File: src/rtl/mm_pkg.sv
// rtl/mm_pkg.sv - shared types and constants for the multimeter sampling path
package mm_pkg;

    typedef enum logic [1:0] {
        IDLE      = 2'd0,
        WAIT_TICK = 2'd1,
        CONVERT   = 2'd2,
        DRAIN     = 2'd3
    } adc_ctrl_state_t;

    localparam int FLG_DROP    = 0;
    localparam int FLG_MISS    = 1;
    localparam int FLG_TIMEOUT = 2;
    localparam int FLG_W       = 3;

endpackage

File: src/rtl/mm_tick_gen.sv
// rtl/mm_tick_gen.sv - periodic one-cycle tick from a reloading down-counter
module mm_tick_gen #(
    parameter int PERIOD = 10
) (
    input  logic clk,
    input  logic rst_n,
    input  logic en_i,
    output logic tick_o
);

    localparam int CW = (PERIOD > 2) ? $clog2(PERIOD) : 1;
    localparam logic [CW-1:0] LOAD = CW'(PERIOD - 1);

    logic [CW-1:0] r_cnt;

    // Count down while enabled; reload at zero and whenever disabled.
    always_ff @(posedge clk or negedge rst_n) begin
        if (!rst_n) begin
            r_cnt <= LOAD;
        end else if (!en_i || (r_cnt == '0)) begin
            r_cnt <= LOAD;
        end else begin
            r_cnt <= r_cnt - 1'b1;
        end
    end

    // Not gated by en_i: the counter can only be zero after an enabled cycle,
    // and leaving en_i out keeps callers free to derive en_i from tick_o.
    assign tick_o = (r_cnt == '0);

endmodule

File: src/rtl/adc_sample_ctrl.sv
// rtl/adc_sample_ctrl.sv - periodic SPI ADC conversion scheduler with single-entry output register
module adc_sample_ctrl
    import mm_pkg::*;
#(
    parameter int CLK_HZ      = 100_000_000,
    parameter int SAMPLE_HZ   = 10_000,
    parameter int TIMEOUT_CYC = 4096,
    parameter int DATA_W      = 12
) (
    input  logic              clk,
    input  logic              rst_n,
    input  logic              run_i,
    input  logic              ch_sel_i,
    input  logic              clr_i,
    output logic              adc_en_o,
    input  logic              adc_update_i,
    input  logic [DATA_W-1:0] adc_data0_i,
    input  logic [DATA_W-1:0] adc_data1_i,
    output logic [DATA_W-1:0] sample_o,
    output logic              sample_valid_o,
    input  logic              sample_ready_i,
    output logic              busy_o,
    output logic [FLG_W-1:0]  flags_o,
    output logic [15:0]       sample_cnt_o
);

    localparam int PERIOD = CLK_HZ / SAMPLE_HZ;
    localparam int TW     = (TIMEOUT_CYC > 2) ? $clog2(TIMEOUT_CYC) : 1;
    localparam logic [TW-1:0] TMO_LAST = TW'(TIMEOUT_CYC - 1);

    adc_ctrl_state_t    r_state;
    adc_ctrl_state_t    w_state_nxt;
    logic               w_tick;
    logic               w_tick_en;
    logic               w_start;
    logic               w_update;
    logic               w_timeout;
    logic               w_miss;
    logic               w_load;
    logic               w_drop;
    logic [FLG_W-1:0]   w_flag_set;
    logic [TW-1:0]      r_tmo_cnt;
    logic               r_ch_sel;
    logic               r_adc_en;
    logic               r_busy;
    logic [DATA_W-1:0]  r_sample;
    logic               r_valid;
    logic [FLG_W-1:0]   r_flags;
    logic [15:0]        r_sample_cnt;

    // The tick counter runs in every state except IDLE, so leaving IDLE
    // starts a fresh PERIOD and dropping back to IDLE reloads it.
    assign w_tick_en = (w_state_nxt != IDLE);

    mm_tick_gen #(
        .PERIOD (PERIOD)
    ) u_tick (
        .clk    (clk),
        .rst_n  (rst_n),
        .en_i   (w_tick_en),
        .tick_o (w_tick)
    );

    // State register.
    always_ff @(posedge clk or negedge rst_n) begin
        if (!rst_n) begin
            r_state <= IDLE;
        end else begin
            r_state <= w_state_nxt;
        end
    end

    // Next-state and per-cycle events; a completed update beats a same-cycle timeout.
    always_comb begin
        w_state_nxt = r_state;
        w_start     = 1'b0;
        w_update    = 1'b0;
        w_timeout   = 1'b0;
        w_miss      = 1'b0;
        case (r_state)
            IDLE: begin
                if (run_i) begin
                    w_state_nxt = WAIT_TICK;
                end
            end
            WAIT_TICK: begin
                if (!run_i) begin
                    w_state_nxt = IDLE;
                end else if (w_tick) begin
                    w_start     = 1'b1;
                    w_state_nxt = CONVERT;
                end
            end
            CONVERT: begin
                w_miss = w_tick;
                if (adc_update_i) begin
                    w_update    = 1'b1;
                    w_state_nxt = run_i ? WAIT_TICK : IDLE;
                end else if (r_tmo_cnt == TMO_LAST) begin
                    w_timeout   = 1'b1;
                    w_state_nxt = run_i ? WAIT_TICK : IDLE;
                end
            end
            default: begin
                w_state_nxt = IDLE;
            end
        endcase
    end

    // A finished conversion is loaded if the register is free or being emptied this cycle.
    assign w_load = w_update && (!r_valid || sample_ready_i);
    assign w_drop = w_update && !w_load;

    // Gather the flag events into their bit positions.
    always_comb begin
        w_flag_set              = '0;
        w_flag_set[FLG_DROP]    = w_drop;
        w_flag_set[FLG_MISS]    = w_miss;
        w_flag_set[FLG_TIMEOUT] = w_timeout;
    end

    // Conversion start pulse, channel latch, timeout counter and busy indication.
    always_ff @(posedge clk or negedge rst_n) begin
        if (!rst_n) begin
            r_adc_en  <= 1'b0;
            r_ch_sel  <= 1'b0;
            r_tmo_cnt <= '0;
            r_busy    <= 1'b0;
        end else begin
            r_adc_en <= w_start;
            r_busy   <= (w_state_nxt == CONVERT);
            if (w_start) begin
                r_ch_sel  <= ch_sel_i;
                r_tmo_cnt <= '0;
            end else if (r_state == CONVERT) begin
                r_tmo_cnt <= r_tmo_cnt + 1'b1;
            end
        end
    end

    // Single-entry output register with valid/ready handshake.
    always_ff @(posedge clk or negedge rst_n) begin
        if (!rst_n) begin
            r_sample <= '0;
            r_valid  <= 1'b0;
        end else if (w_load) begin
            r_sample <= r_ch_sel ? adc_data1_i : adc_data0_i;
            r_valid  <= 1'b1;
        end else if (r_valid && sample_ready_i) begin
            r_valid  <= 1'b0;
        end
    end

    // Sticky flags and load counter; a same-cycle event wins over clr_i.
    always_ff @(posedge clk or negedge rst_n) begin
        if (!rst_n) begin
            r_flags      <= '0;
            r_sample_cnt <= '0;
        end else if (clr_i) begin
            r_flags      <= w_flag_set;
            r_sample_cnt <= w_load ? 16'd1 : 16'd0;
        end else begin
            r_flags      <= r_flags | w_flag_set;
            r_sample_cnt <= r_sample_cnt + {15'd0, w_load};
        end
    end

    assign adc_en_o       = r_adc_en;
    assign busy_o         = r_busy;
    assign sample_o       = r_sample;
    assign sample_valid_o = r_valid;
    assign flags_o        = r_flags;
    assign sample_cnt_o   = r_sample_cnt;

endmodule

File: config.mk
export PLATFORM = ihp-sg13g2
export DESIGN_NAME = adc_sample_ctrl
export DESIGN_NICKNAME = d
export VERILOG_FILES = /design/src/rtl/mm_pkg.sv /design/src/rtl/mm_tick_gen.sv /design/src/rtl/adc_sample_ctrl.sv
export SDC_FILE = /design/constraint.sdc
export NUM_CORES = 1
export LEC_CHECK = 0
export BUFFER_PORTS_ARGS = -buffer_cell sg13g2_buf_2
export CORE_UTILIZATION = 45
export DETAILED_ROUTE_END_ITERATION = 10
export GPL_TIMING_DRIVEN = 0
export PLACE_DENSITY = 0.8
export SLEW_MARGIN = 20
export SYNTH_ARGS = -nofsm -noshare
export SYNTH_HDL_FRONTEND = slang
export SYNTH_SLANG_ARGS = --single-unit
File: constraint.sdc
create_clock -name clk -period 1.3 [get_ports clk]
set_clock_uncertainty 0.15 [all_clocks]
set_input_delay 0.13 -clock clk [delete_from_list [all_inputs] [get_ports clk]]
set_output_delay 0.13 -clock clk [all_outputs]
set_load 0.03 [all_outputs]
File: ihp-sg13g2_excerpts/config.mk
# Some lines of ihp-sg13g2/config.mk
# A value set with ?= is a default, which the design's own settings replace.
export DONT_USE_CELLS += \
sg13g2_lgcp_1 \
sg13g2_sighold \
sg13g2_slgcp_1 \
sg13g2_dfrbp_2
export MIN_ROUTING_LAYER    ?= Metal2
export MAX_ROUTING_LAYER    ?= Metal5
File: ihp-sg13g2_excerpts/tech.lef
# Some lines of ihp-sg13g2/lef/sg13g2_tech.lef
LAYER Metal2
  TYPE ROUTING ;
  DIRECTION VERTICAL ;
  PITCH 0.48 ;
  WIDTH 0.20 ;
END Metal2
LAYER Metal3
  TYPE ROUTING ;
  DIRECTION HORIZONTAL ;
  PITCH 0.42 ;
  WIDTH 0.20 ;
END Metal3
LAYER Metal4
  TYPE ROUTING ;
  DIRECTION VERTICAL ;
  PITCH 0.48 ;
  WIDTH 0.20 ;
END Metal4
LAYER Metal5
  TYPE ROUTING ;
  DIRECTION HORIZONTAL ;
  PITCH 0.42 ;
  WIDTH 0.20 ;
END Metal5
# Some lines of ihp-sg13g2/lef/sg13g2_stdcell.lef
SITE CoreSite
  CLASS CORE ;
  SIZE 0.48 BY 3.78 ;
END CoreSite
File: ihp-sg13g2_excerpts/setRC.tcl
# Some lines of ihp-sg13g2/setRC.tcl
# Resistance in kohm and capacitance in pF, per um of wire. Final timing uses extracted values instead.
set_layer_rc -layer Metal2 -resistance 2.53519E-03 -capacitance 1.69121E-04
set_layer_rc -layer Metal3 -resistance 1.54329E-03 -capacitance 1.82832E-04
set_layer_rc -layer Metal4 -resistance 6.31424E-04 -capacitance 1.66454E-04
set_layer_rc -layer Metal5 -resistance 6.84051E-04 -capacitance 8.57431E-05
set_wire_rc -signal -resistance 2.07259E-03 -capacitance 1.73072E-04
set_wire_rc -clock -resistance 2.48603E-03 -capacitance 1.44812E-04
File: ihp-sg13g2_excerpts/cells.lib
/* An excerpt, not the whole library; the values are those that the flow read. It holds, for a
   selection of cell families, the type with the most total area after synthesis of the first run.
   It also covers part of the worst setup path after synthesis of the first run. Delay tables are
   given for some arcs of that path, cut to the rows and columns near its slews and loads.
   Everything else is left out. */
/* ihp-sg13g2/lib/sg13g2_stdcell_typ_1p20V_25C.lib */
library (sg13g2_stdcell_typ_1p20V_25C) {
  delay_model : table_lookup;
  capacitive_load_unit (1,pf);
  leakage_power_unit : "1pW";
  time_unit : "1ns";
  voltage_unit : "1V";
  input_threshold_pct_fall : 50;
  input_threshold_pct_rise : 50;
  nom_temperature : 25;
  nom_voltage : 1.2;
  output_threshold_pct_fall : 50;
  output_threshold_pct_rise : 50;
  slew_lower_threshold_pct_fall : 20;
  slew_lower_threshold_pct_rise : 20;
  slew_upper_threshold_pct_fall : 80;
  slew_upper_threshold_pct_rise : 80;
  operating_conditions (sg13g2_stdcell_typ_1p20V_25C) {
    process : 1;
    temperature : 25;
    voltage : 1.2;
  }
  lu_table_template (TIMING_DELAY_7x7ds1) {
    variable_1 : input_net_transition;
    variable_2 : total_output_net_capacitance;
  }
  cell (sg13g2_a21oi_1) {
    area : 9.072;
    cell_leakage_power : 114.477;
    pin (Y) {
      direction : "output";
      function : "!((A1*A2)+B1)";
    }
    pin (A1) {
      direction : "input";
      capacitance : 0.00301392;
    }
    pin (A2) {
      direction : "input";
      capacitance : 0.00304949;
    }
    pin (B1) {
      direction : "input";
      capacitance : 0.00287829;
    }
  }
  cell (sg13g2_buf_2) {
    area : 9.072;
    pin (X) {
      direction : "output";
      function : "A";
      timing () {
        related_pin : "A";
        timing_sense : positive_unate;
        timing_type : combinational;
        cell_fall (TIMING_DELAY_7x7ds1) {
          index_1 ("0.0186, 0.0966, 0.174");
          index_2 ("0.001, 0.0468, 0.078");
          values ( \
            "0.0610477, 0.122568, 0.157706", \
            "0.0973287, 0.160149, 0.195372", \
            "0.121182, 0.185907, 0.221283" \
          );
        }
      }
    }
    pin (A) {
      direction : "input";
      capacitance : 0.00261926;
    }
  }
  cell (sg13g2_dfrbpq_1) {
    area : 48.9888;
    cell_leakage_power : 510.516;
    pin (Q) {
      direction : "output";
      function : "IQ";
      timing () {
        related_pin : "CLK";
        timing_sense : non_unate;
        timing_type : rising_edge;
        cell_rise (TIMING_DELAY_7x7ds1) {
          index_1 ("0.0186, 0.0966, 0.174");
          index_2 ("0.039, 0.0648, 0.108");
          values ( \
            "0.264872, 0.336742, 0.456284", \
            "0.303134, 0.374646, 0.494267", \
            "0.328671, 0.400172, 0.519756" \
          );
        }
      }
    }
    pin (CLK) {
      direction : "input";
      capacitance : 0.00276968;
    }
    pin (D) {
      direction : "input";
      capacitance : 0.00141962;
    }
    pin (RESET_B) {
      direction : "input";
      capacitance : 0.00508666;
    }
    ff (IQ,IQN) {
      clear : "RESET_B'";
      clocked_on : "CLK";
      next_state : "D";
    }
  }
  cell (sg13g2_nor2_1) {
    area : 7.2576;
    cell_leakage_power : 82.9235;
    pin (Y) {
      direction : "output";
      function : "!(A+B)";
    }
    pin (A) {
      direction : "input";
      capacitance : 0.00304068;
    }
    pin (B) {
      direction : "input";
      capacitance : 0.00291906;
    }
  }
  cell (sg13g2_nor4_1) {
    area : 10.8864;
    pin (Y) {
      direction : "output";
      function : "!(A+B+C+D)";
      timing () {
        related_pin : "A";
        timing_sense : negative_unate;
        timing_type : combinational;
        cell_rise (TIMING_DELAY_7x7ds1) {
          index_1 ("0.0186, 0.0966, 0.174");
          index_2 ("0.001, 0.0234, 0.039");
          values ( \
            "0.11587, 0.382602, 0.56597", \
            "0.141161, 0.408673, 0.592505", \
            "0.158012, 0.427982, 0.612178" \
          );
        }
      }
    }
    pin (A) {
      direction : "input";
      capacitance : 0.00298675;
    }
    pin (B) {
      direction : "input";
      capacitance : 0.003003;
    }
    pin (C) {
      direction : "input";
      capacitance : 0.00297233;
    }
    pin (D) {
      direction : "input";
      capacitance : 0.00283259;
    }
  }
  cell (sg13g2_or4_1) {
    area : 14.5152;
    pin (X) {
      direction : "output";
      function : "(A+B+C+D)";
      timing () {
        related_pin : "B";
        timing_sense : positive_unate;
        timing_type : combinational;
        cell_fall (TIMING_DELAY_7x7ds1) {
          index_1 ("0.0186, 0.0966, 0.174");
          index_2 ("0.001, 0.0234");
          values ( \
            "0.181325, 0.268258", \
            "0.207851, 0.294941", \
            "0.227657, 0.315357" \
          );
        }
      }
    }
    pin (A) {
      direction : "input";
      capacitance : 0.00258785;
    }
    pin (B) {
      direction : "input";
      capacitance : 0.00249715;
    }
    pin (C) {
      direction : "input";
      capacitance : 0.00246439;
    }
    pin (D) {
      direction : "input";
      capacitance : 0.00238229;
    }
  }
}
Word-level counts from Yosys, hierarchy flattened
Cells that the tools add are included.

Register bits after elaboration: 63. Latch bits: 0. RAM bits: 0. ROM bits: 0. Output and inout port bits: 34. Logic and storage cells: 56. Memories: 0.

Add/subtract/negate cells: 3. Multipliers: 0. Div/mod/pow operators: 0. Order comparisons: 0. Eq/ne operators: 4. Shift-type cells: 0. Muxes and demuxes: 25. Bitwise gates (word level): 1. Reductions and logical operators: 13.

Operator list (count): $mux 12 (3); $add 16x1->16 (1); $mux 16 (1); $logic_not 14->1 (1); $mux 14 (1); $sub 14x1->14 const B (1); $mux 1 (13); $add 12x1->12 const B (1); $eq 12x12->1 const B (1); $mux 2 (5); $pmux 2 s3 (1); $reduce_bool 2->1 (3); $eq 2x2->1 const B (2); $logic_and 1x1->1 (3); $logic_not 1->1 (3); $mux 3 (1); $or 3x3->3 (1); $eq 2x1->1 const B (1); $logic_not 2->1 (1); $logic_or 1x1->1 (2).

Longest topological paths before layout
Gate-level depths: netlist of the first run.

Depth after elaboration: 8. Gate-level depth with buffers: 7.

By module
A second synthesis of the first run with hierarchy kept.

Cell total of the unflattened synthesis: 324. Area total of the unflattened synthesis: 5570.2 um^2.

Modules (own cells, without submodules): adc_sample_ctrl (times used 1, cells an instance 253, area each 4318.2 um^2, seq. area each 2351.5 um^2); mm_tick_gen (times used 1, cells an instance 71, area each 1251.9 um^2, seq. area each 685.8 um^2).

Worst setup path before layout of the first run
Ideal clock, no wire load.

Path type: register -> register. Start point: register, netlist name busy_o. End point: register r_sample_cnt[15] (netlist: sample_cnt_o[15]). Library setup time: 0.122 ns. Arrival: 1.162 ns. Data required time: 1.028 ns. Slack: -0.133 ns. Cell stages (with the launch flop): 7. Buffers on the path: 2. Cell sequence: dfrbpq_1 nand3b_1 buf_2 or4_1 buf_2 nor4_1 mux2_1.

RTL lines: end signal, assigned (line adc_sample_ctrl.sv:161) `r_sample_cnt <= w_load ? 16'd1 : 16'd0;`; end signal, assigned (line adc_sample_ctrl.sv:164) `r_sample_cnt <= r_sample_cnt + {15'd0, w_load};`; end, declared (line adc_sample_ctrl.sv:49) `logic [15:0] r_sample_cnt;`.

Worst setup path after layout of the first run
Start point: register r_state[0]. End point: register r_sample_cnt[15] (netlist: sample_cnt_o[15]).

Longest elaborated chain between the ends: 5.

RTL lines: start, declared (line adc_sample_ctrl.sv:31) `adc_ctrl_state_t r_state;`; start signal, assigned (line adc_sample_ctrl.sv:69) `r_state <= w_state_nxt;`; $eq 2x2->1 (line adc_sample_ctrl.sv:80) `case (r_state)`; $mux 1 (line adc_sample_ctrl.sv:80); $logic_and 1x1->1 (line adc_sample_ctrl.sv:111) `assign w_load = w_update && (!r_valid || sample_ready_i);`; $add 16x1->16 (line adc_sample_ctrl.sv:164); $mux 16 (line adc_sample_ctrl.sv:159) `end else if (clr_i) begin`.

Every way passes these cells. A chain may end at the register's enable or synchronous reset.

Cells and area after synthesis of the first run, for the excerpt's cell types
Instances and area: dfrbpq_1 (count 62, area of all instances 3037.3 um^2); nor2_1 (count 46, area of all instances 333.8 um^2); a21oi_1 (count 35, area of all instances 317.5 um^2); nor4_1 (count 11, area of all instances 119.8 um^2); or4_1 (count 3, area of all instances 43.5 um^2); buf_2 (count 3, area of all instances 27.2 um^2); other types (23) (count 171, area of all instances 1779.9 um^2); total (count 331, area of all instances 5659.1 um^2).

Worst setup path after synthesis of the first run, arc by arc
Ideal clock, no wire load.

Path type: register -> register. Launch clock arrival: 0.0000 ns.

Arcs: dfrbpq_1 (timing arc CLK to Q, edges rise to rise, input transition 0.0000 ns, load 0.0469 pF, arc delay 0.2778 ns, arrival at the output 0.2778 ns); nand3b_1 (timing arc B to Y, edges rise to fall, input transition 0.1973 ns, load 0.0026 pF, arc delay 0.1130 ns, arrival at the output 0.3908 ns); buf_2 (timing arc A to X, edges fall to fall, input transition 0.0704 ns, load 0.0237 pF, arc delay 0.1161 ns, arrival at the output 0.5069 ns); or4_1 (timing arc B to X, edges fall to fall, input transition 0.0497 ns, load 0.0026 pF, arc delay 0.1980 ns, arrival at the output 0.7049 ns); buf_2 (timing arc A to X, edges fall to fall, input transition 0.0411 ns, load 0.0192 pF, arc delay 0.0961 ns, arrival at the output 0.8010 ns); nor4_1 (timing arc A to Y, edges fall to rise, input transition 0.0426 ns, load 0.0051 pF, arc delay 0.1725 ns, arrival at the output 0.9735 ns); mux2_1 (timing arc S to X, edges rise to fall, input transition 0.1506 ns, load 0.0014 pF, arc delay 0.1881 ns, arrival at the output 1.1616 ns).

Arrival: 1.1616 ns. Data required time: 1.0282 ns. Slack: -0.1334 ns.

==> impl_summary.txt, run 1 <==
----------------------------------------------------
[Final layout]
  Highest-count cells in the layout ignoring fill and taps ... 76 x buf_2, 57 x buf_1, 44 x nor2_1, 44 x dfrbpq_1, 31 x a21oi_1
  Layout net count ... about 530
  Area used by multi-input combinational logic ... 2547 um2
  End-of-flow core utilization ... 0.6469
  Area added between synthesis and finish ... 40.14%
  Number of fillers in the final layout ... between 500 and 600
  Fraction of layout cells with a size suffix above 1 ... 0.2851
  Design Area, Final ... between 7000 and 8000 um2
  Antenna diode count ... 0
  Sequential cell area ... slightly above 3000 um2
  Most common cell after layout, fill and taps aside ... buf_2

[Detailed routing]
  Metal3 Routed Length ... roughly 5300 um
  Via-per-instance ratio ... 6.337
  First-pass iteration count of the detailed router ... 4
  Drt drc ... 0
  WL per Instance ... between 20 and 30 um
  Number of DRC markers after the initial detailed-route iteration ... roughly 240
  Amount of wire on Metal4 after detailed routing ... about 730 um
  Sum of routed wire length over all layers ... about 14000 um
  Metal2 wire length ... between 7000 and 8000 um
  Remaining antenna violation count after routing ... 0
  Vias post-DR ... 3200

[Pwr]
  Worst vdd ir ... 7.650 mV
  Net switching power ... 0.0006381 W
  Overall power consumption ... between 0.004 and 0.005 W
  Combinational cell fraction of total power ... 0.041
  Power density of the placed cells ... roughly 540 nW/um2
  Lkg Pwr ... ~350 nW
  Switching power share of the total ... 0.1488
  Internal portion of total power ... ~0.0036 W
  Sequential power share ... 0.591
  Clock power share ... 0.368

[Run status]
  Violations in the final reports ... fanout limit, setup timing
  Outcome ... finished with violations

[STA]
  Fin crit period ... 1.340 ns
  Fraction of the cycle the final worst path needs ... 1.031
  Minimum setup slack in the final design ... -0.04048 ns
  Transition time at the pin with the least slew margin ... approximately 0.26 ns
  Pins over their fanout limit ... 1
  RSZ-0062 raised after global routing ... true
  Number of hold violations in the final report ... 0
  Number of endpoints failing setup at the final stage ... 2
  Achievable clock frequency ... roughly 0.75 GHz
  Slew Limit Fails ... 0
  Worst slew slack as a fraction of its limit ... 0.8950
  Final hold slack ... approximately 0.06 ns

[Global route]
  Antenna violations before repair ... 0
  Maximum number of pins on one net before global-route repair ... 17
  Global-route wire length before repair ... 20550 um
  Combined global-route utilization of all metal layers ... 0.08390
  Remaining global-route overflow ... 0
  Via count of the first global-routing pass ... just over 3000

[Critical path]
  Nature of the critical path endpoint ... flip-flop
  Biggest cell delay along the critical path ... between 0.2 and 0.25 ns
  Buffers and inverters on the worst path ... 2
  Largest fanout on the critical path ... 6
  Cell family with most CP delay ... simple AND/OR/NAND/NOR gates
  Worst Path Class, Setup ... flip-flop to flip-flop
  Crit start category ... flip-flop
  Cell breakdown of the critical path ... nand3b_1 -> buf_2 -> or4_1 -> buf_8 -> nor4_2 -> mux2_1
  Worst flop-to-flop path startpoint ... r_state[0]
  Crit path DAT ... between 1 and 1.5 ns
  Slowest stage cell on the critical path ... mux2_1
  First element of the critical path ... r_state[0]
  Required time at the endpoint of the critical path ... about 1.4 ns

[Logic synthesis]
  Main area contributors after synthesis ... dfrbpq_1 54%, nor2_1 5.9%, a21oi_1 5.6%
  Post-Syn Area per Cell ... 17.10 um2
  Synthesized Nets ... between 300 and 400
  Count of mapped cells out of synthesis ... 331
  Mapped Area ... 5659 um2
  Distinct cell type count of the synthesized netlist ... 29
  Top cell type's share of synthesized area ... 0.5367
  Flop and latch count out of synthesis ... 62
  Synth Warn # ... 1
  Fraction of the yosys area taken by sequential cells ... 0.5367
  Post-synth top area cell ... dfrbpq_1

[Floorplan]
  Chip height ... roughly 150 um
  Initial standard-cell utilization of the core ... 0.4616
  Tap cells ... 0
  Core area ... 12260 um2
  Core Rows ... 29
  I/O pin count ... between 60 and 70
  Die Span X ... between 100 and 150 um
  Total Die Area ... between 20000 and 25000 um2

[Placement]
  Pre-CTS worst setup slack ... -0.3220 ns
  Final weighted congestion in routability-driven placement ... 0.4512
  PortBufs ... 64
  Placed standard-cell area ... approximately 6400 um2
  Post-DP HPWL ... between 8000 and 9000 um

[Clock tree]
  Clock latency of the later-clocked register in the worst-skew pair ... 0.33 ns
  TritonCTS clock tree ... done
  H-tree depth ... 4
  Clock tree root buffer cell ... buf_4
  Total clock buffers created by CTS ... 17
  Count of clock tree sinks ... 62
  Clock buffer depth ... 2
  Clk pin slew, worst setup/hold paths ... ~0.030 ns

[Hold path]
  Hold/Removal Path Class ... input pin to async pin

[Job]
  Number of max-cap violations ... 0

----------------------------------------------------
==> metal layers <==
metal,up-vias,part of all wire,track usage
Metal1,1524,-,-
Metal2,1512,0.56,0.2387
Metal3,160,0.39,0.1123
Metal4,4,0.053,0.0002129
Metal5,-,0.0014,0
==> through the flow <==
step           instances  setup TNS [ns]
5_1_grt              505         -0.7109
3_5_place_dp         416          -7.750
3_3_place_gp         395          -3.159
6_report             505        -0.07158
2_1_floorplan        331         -0.1095
4_1_cts              497         -0.3264
==> what timing repair did <==
item / in CTS / in global routing
setup buffers: 23 / 11
resized for setup: 25 / 41
hold endpoints to repair: 26 / 0
pin swaps: 18 / 18
setup endpoints to repair: 45 / 53
hold buffers: 30 / 0
==> state kept, by name, indices dropped and copies added, names as in the netlist <==
signal          flops
busy_o              1
sample_valid_o      1
sample_cnt_o       16
r_ch_sel            1
r_tmo_cnt          12
adc_en_o            1
r_state             1
flags_o             3
sample_o           12
u_tick.r_cnt       14
==> area by class of cell <==
type / count / share of cell area
Buffer: 14 / 0.02356
Clock buffer: 27 / 0.05857
Clock inverter: 2 / 0.001373
Inverter: 12 / 0.008236
Multi-Input combinational cell: 239 / 0.3212
Sequential cell: 62 / 0.3871
Timing Repair Buffer: 149 / 0.2000
==> worst paths after layout <==
kind                               endpoint  slack, ns  depth (start not counted)
max in group asynchronous            busy_o       0.05                          5
min in group clk            sample_cnt_o[1]       0.07                          5
min reg2reg                      flags_o[1]       0.16                          2
max                        sample_cnt_o[15]      -0.04                          6
max reg2reg                sample_cnt_o[15]      -0.04                          6
min                         sample_cnt_o[8]       0.06                          2
==> cell families after synthesis <==
| kind of cell | after synthesis | synth area share |
|---|---|---|
| simple gates | 152 | 0.2459 |
| compound gates | 57 | 0.09683 |
| xor+xnor | 26 | 0.06669 |
| buf+inv | 30 | 0.04104 |
| mux | 4 | 0.01282 |
| flops | 62 | 0.5367 |
==> power by group through the flow <==
stage | clock network [W] | logic, W | registers [W]
global placement | 0 | 0.0000914 | 0.00256
global route | 0.00168 | 0.000187 | 0.00253
CTS | 0.00159 | 0.000164 | 0.00253
floorplan | 0 | 0.0000321 | 0.00256
detailed placement | 0 | 0.000104 | 0.00256
finish | 0.00158 | 0.000175 | 0.00253
==> synthesized netlist by cell type (all sizes together) <==
master,n
a21o,4
a21oi,35
a221oi,3
and2,6
and3,1
and4,2
buf,18
dfrbpq,62
inv,12
mux2,4
nand2,15
nand2b,6
nand3,8
nand3b,4
nand4,9
nor2,46
nor2b,20
nor3,11
nor4,12
o21ai,15
or2,1
or3,8
or4,3
xnor2,20
xor2,6
Note: power is estimated with default switching activity, not from simulation.
==> inputs of run 2 (changes only) <==
Settings changed: ABC_CLOCK_PERIOD_IN_PS set to 1600, CORE_UTILIZATION 45 to 60, PLACE_DENSITY 0.8 to 0.95.
Clock period 1.3 ns to 1.6 ns, I/O delays scaled along.
==> run 2 against run 1 <==
  * The run still ends with fanout limit, setup timing unresolved
  * Via count increased by 17%
  * Sequential share of layout area grew 1.8 points
  * Cell area down 5.2%
  * Flip-flop and latch count did not move
  * Routed wire length grew 36%
  * Sequential power is 19% lower
  * Global-route usage grew 4.4 points
  * Cell count shrank 4.2%
  * Critical path type unchanged
==> impl_summary.txt, run 2 (same netlist as run 1, synthesis figures left out) <==
----------------------------------------------------
[Pwr]
  Worst vdd ir ... 7.773 mV (was 7.650 mV)
  Lkg Pwr ... 184.0 nW (was 345.0 nW)
  Clock power share ... 0.361 (was 0.368)
  Switching power share of the total ... 0.1632 (was 0.1488)
  Internal portion of total power ... 0.002892 W (was 0.003649 W)
  Sequential power share ... 0.595 (was 0.591)
  Combinational cell fraction of total power ... 0.044 (was 0.041)
  Power density of the placed cells ... 459.8 nW/um2 (was 540.6 nW/um2)
  Net switching power ... 0.0005640 W (was 0.0006381 W)

[Critical path]
  Largest fanout on the critical path ... 8 (was 6)
  Crit path DAT ... 1.70 ns (was 1.40 ns)
  Crit start category ... flip-flop (unchanged)
  Required time at the endpoint of the critical path ... 1.66 ns (was 1.36 ns)
  Worst Path Class, Setup ... flip-flop to flip-flop (unchanged)
  Nature of the critical path endpoint ... flip-flop (unchanged)

[STA]
  Achievable clock frequency ... 0.6108 GHz (was 0.7460 GHz)
  Number of endpoints failing setup at the final stage ... 17 (was 2)
  Number of hold violations in the final report ... 0 (unchanged)
  Fin crit period ... 1.637 ns (was 1.340 ns)
  Transition time at the pin with the least slew margin ... 0.3226 ns (was 0.2633 ns)
  Slew Limit Fails ... 0 (unchanged)
  Fraction of the cycle the final worst path needs ... 1.023 (was 1.031)
  Final hold slack ... 0.1638 ns (was 0.06001 ns)
  Minimum setup slack in the final design ... -0.03708 ns (was -0.04048 ns)
  Worst slew slack as a fraction of its limit ... 0.8714 (was 0.8950)
  Pins over their fanout limit ... 1 (unchanged)

[Detailed routing]
  WL per Instance ... 38.42 um (was 27.11 um)
  Sum of routed wire length over all layers ... 18590 um (was 13690 um)
  Metal3 Routed Length ... 6888 um (was 5274 um)
  Via-per-instance ratio ... 7.756 (was 6.337)
  First-pass iteration count of the detailed router ... 5 (was 4)
  Metal2 wire length ... 7685 um (was 7667 um)
  Remaining antenna violation count after routing ... 0 (unchanged)
  Vias post-DR ... 3754 (was 3200)
  Drt drc ... 0 (unchanged)
  Number of DRC markers after the initial detailed-route iteration ... 485 (was 236)
  Amount of wire on Metal4 after detailed routing ... 3973 um (was 728 um)

[Placement]
  PortBufs ... 64 (unchanged)
  Final weighted congestion in routability-driven placement ... 0.4936 (was 0.4512)
  Cell Count Post-Placement ... 417 (was 416)
  Pre-CTS worst setup slack ... -0.2193 ns (was -0.3220 ns)
  Post-DP HPWL ... 8587 um (was 8315 um)

[Final layout]
  Area added between synthesis and finish ... 32.83% (was 40.14%)
  Layout net count ... 515 (was 526)
  Antenna diode count ... 0 (unchanged)
  Highest-count cells in the layout ignoring fill and taps ... 71 x buf_2, 56 x dfrbpq_1, 45 x nor2_1, 43 x buf_1, 35 x a21oi_1 (was 76 x buf_2, 57 x buf_1, 44 x nor2_1, 44 x dfrbpq_1, 31 x a21oi_1)
  Final standard cell count with taps included and fillers excluded ... 484 (was 505)
  Most common cell after layout, fill and taps aside ... buf_2 (unchanged)
  Number of fillers in the final layout ... 243 (was 533)
  Flip-flop count of the largest register, all copies and words added ... 16 (unchanged)
  Sequential cell area ... 3048 um2 (was 3070 um2)
  Fraction of layout cells with a size suffix above 1 ... 0.2190 (was 0.2851)
  Area used by multi-input combinational logic ... 2419 um2 (was 2547 um2)

[Floorplan]
  I/O pin count ... 65 (unchanged)
  Die Span X ... 132.1 um (was 147.1 um)
  Core Rows ... 25 (was 29)
  Chip height ... 132.1 um (was 147.1 um)
  Total Die Area ... 17450 um2 (was 21650 um2)
  Initial standard-cell utilization of the core ... 0.6207 (was 0.4616)
  Tap cells ... 0 (unchanged)
  Core area ... 9117 um2 (was 12260 um2)

[Global route]
  Combined global-route utilization of all metal layers ... 0.1280 (was 0.08390)
  Via count of the first global-routing pass ... 3268 (was 3021)
  Maximum number of pins on one net before global-route repair ... 17 (unchanged)
  Global-route wire length before repair ... 24310 um (was 20550 um)
  Remaining global-route overflow ... 0 (unchanged)
  Antenna violations before repair ... 0 (unchanged)

[Clock tree]
  Count of clock tree sinks ... 62 (unchanged)
  Clock buffer depth ... 2 (unchanged)
  H-tree depth ... 4 (unchanged)
  Clk pin slew, worst setup/hold paths ... 0.03 ns (about the same)
  Clock latency of the later-clocked register in the worst-skew pair ... 0.33 ns (about the same)
  Clock tree root buffer cell ... buf_4 (unchanged)
  TritonCTS clock tree ... done (unchanged)
  Total clock buffers created by CTS ... 17 (unchanged)

[Run status]
  Outcome ... finished with violations (unchanged)
  Violations in the final reports ... fanout limit, setup timing (unchanged)

[Job]
  Number of max-cap violations ... 0 (unchanged)

[Hold path]
  Hold/Removal Path Class ... flip-flop to flip-flop (was input pin to async pin)

----------------------------------------------------
## run 2: worst max-delay path, stage by stage, from the launching register on
cell,delay [ns]
dfrbpq_2,0.20
nand4_1,0.18
buf_4,0.14
or3_1,0.16
buf_4,0.09
buf_4,0.10
nor4_2,0.17
buf_2,0.13
buf_8,0.07
buf_1,0.08
nor2_1,0.05
## run 2: area by class of cell
cell class                      count  share of cell area
Multi-Input combinational cell    239              0.3217
Sequential cell                    62              0.4055
Clock buffer                       17             0.05214
Buffer                             17             0.02196
Timing Repair Buffer              135              0.1885
Inverter                           12            0.008689
Clock inverter                      2            0.001448
## run 2: power groups by stage
stage	sequential, W	clock [W]	combinational, W
floorplan	0.00208	0	0.0000261
finish	0.00206	0.00125	0.000151
detailed placement	0.00208	0	0.0000845
global route	0.00206	0.00132	0.000156
global placement	0.00208	0	0.0000728
CTS	0.00206	0.00119	0.000131
## run 2: layer usage
layer,share of wire,up-vias,global-route usage
Metal3,0.37,467,0.1556
Metal2,0.41,1780,0.3513
Metal5,0.0025,-,0
Metal1,-,1496,-
Metal4,0.21,11,0.03592
## run 2: what timing repair did
item	in CTS	in global routing
endpoints found under the setup margin	16	39
hold endpoints to repair	23	1
gates resized for setup	4	18
pin swaps	1	2
hold buffers	30	1
setup buffers	1	17
## run 2: final timing paths
| kind | from | slack [ns] | end | cells past startpoint |
|---|---|---|---|---|
| worst max-delay path | u_tick.r_cnt[1] | -0.04 | r_tmo_cnt[2] | 10 |
| worst min-delay path | sample_o[8] | 0.16 | sample_o[8] | 2 |
| worst max register to register | u_tick.r_cnt[1] | -0.04 | r_tmo_cnt[2] | 10 |
| worst min register to register | sample_o[8] | 0.16 | sample_o[8] | 2 |
| max in group asynchronous | rst_n | 0.28 | r_ch_sel | 5 |
| min in group asynchronous | rst_n | 0.35 | sample_cnt_o[9] | 3 |
## run 2: through the flow
stage	utilization	power [W]	instance area, um2	TNS (ns)
2_1_floorplan	-	0.002104	5659	0
3_3_place_gp	0.6844	0.002151	6240	0
6_report	0.8245	0.003457	7517	-0.3202
3_5_place_dp	0.7019	0.002162	6399	-1.755
5_1_grt	0.8245	0.003528	7517	-1.120
4_1_cts	0.8014	0.003383	7307	0
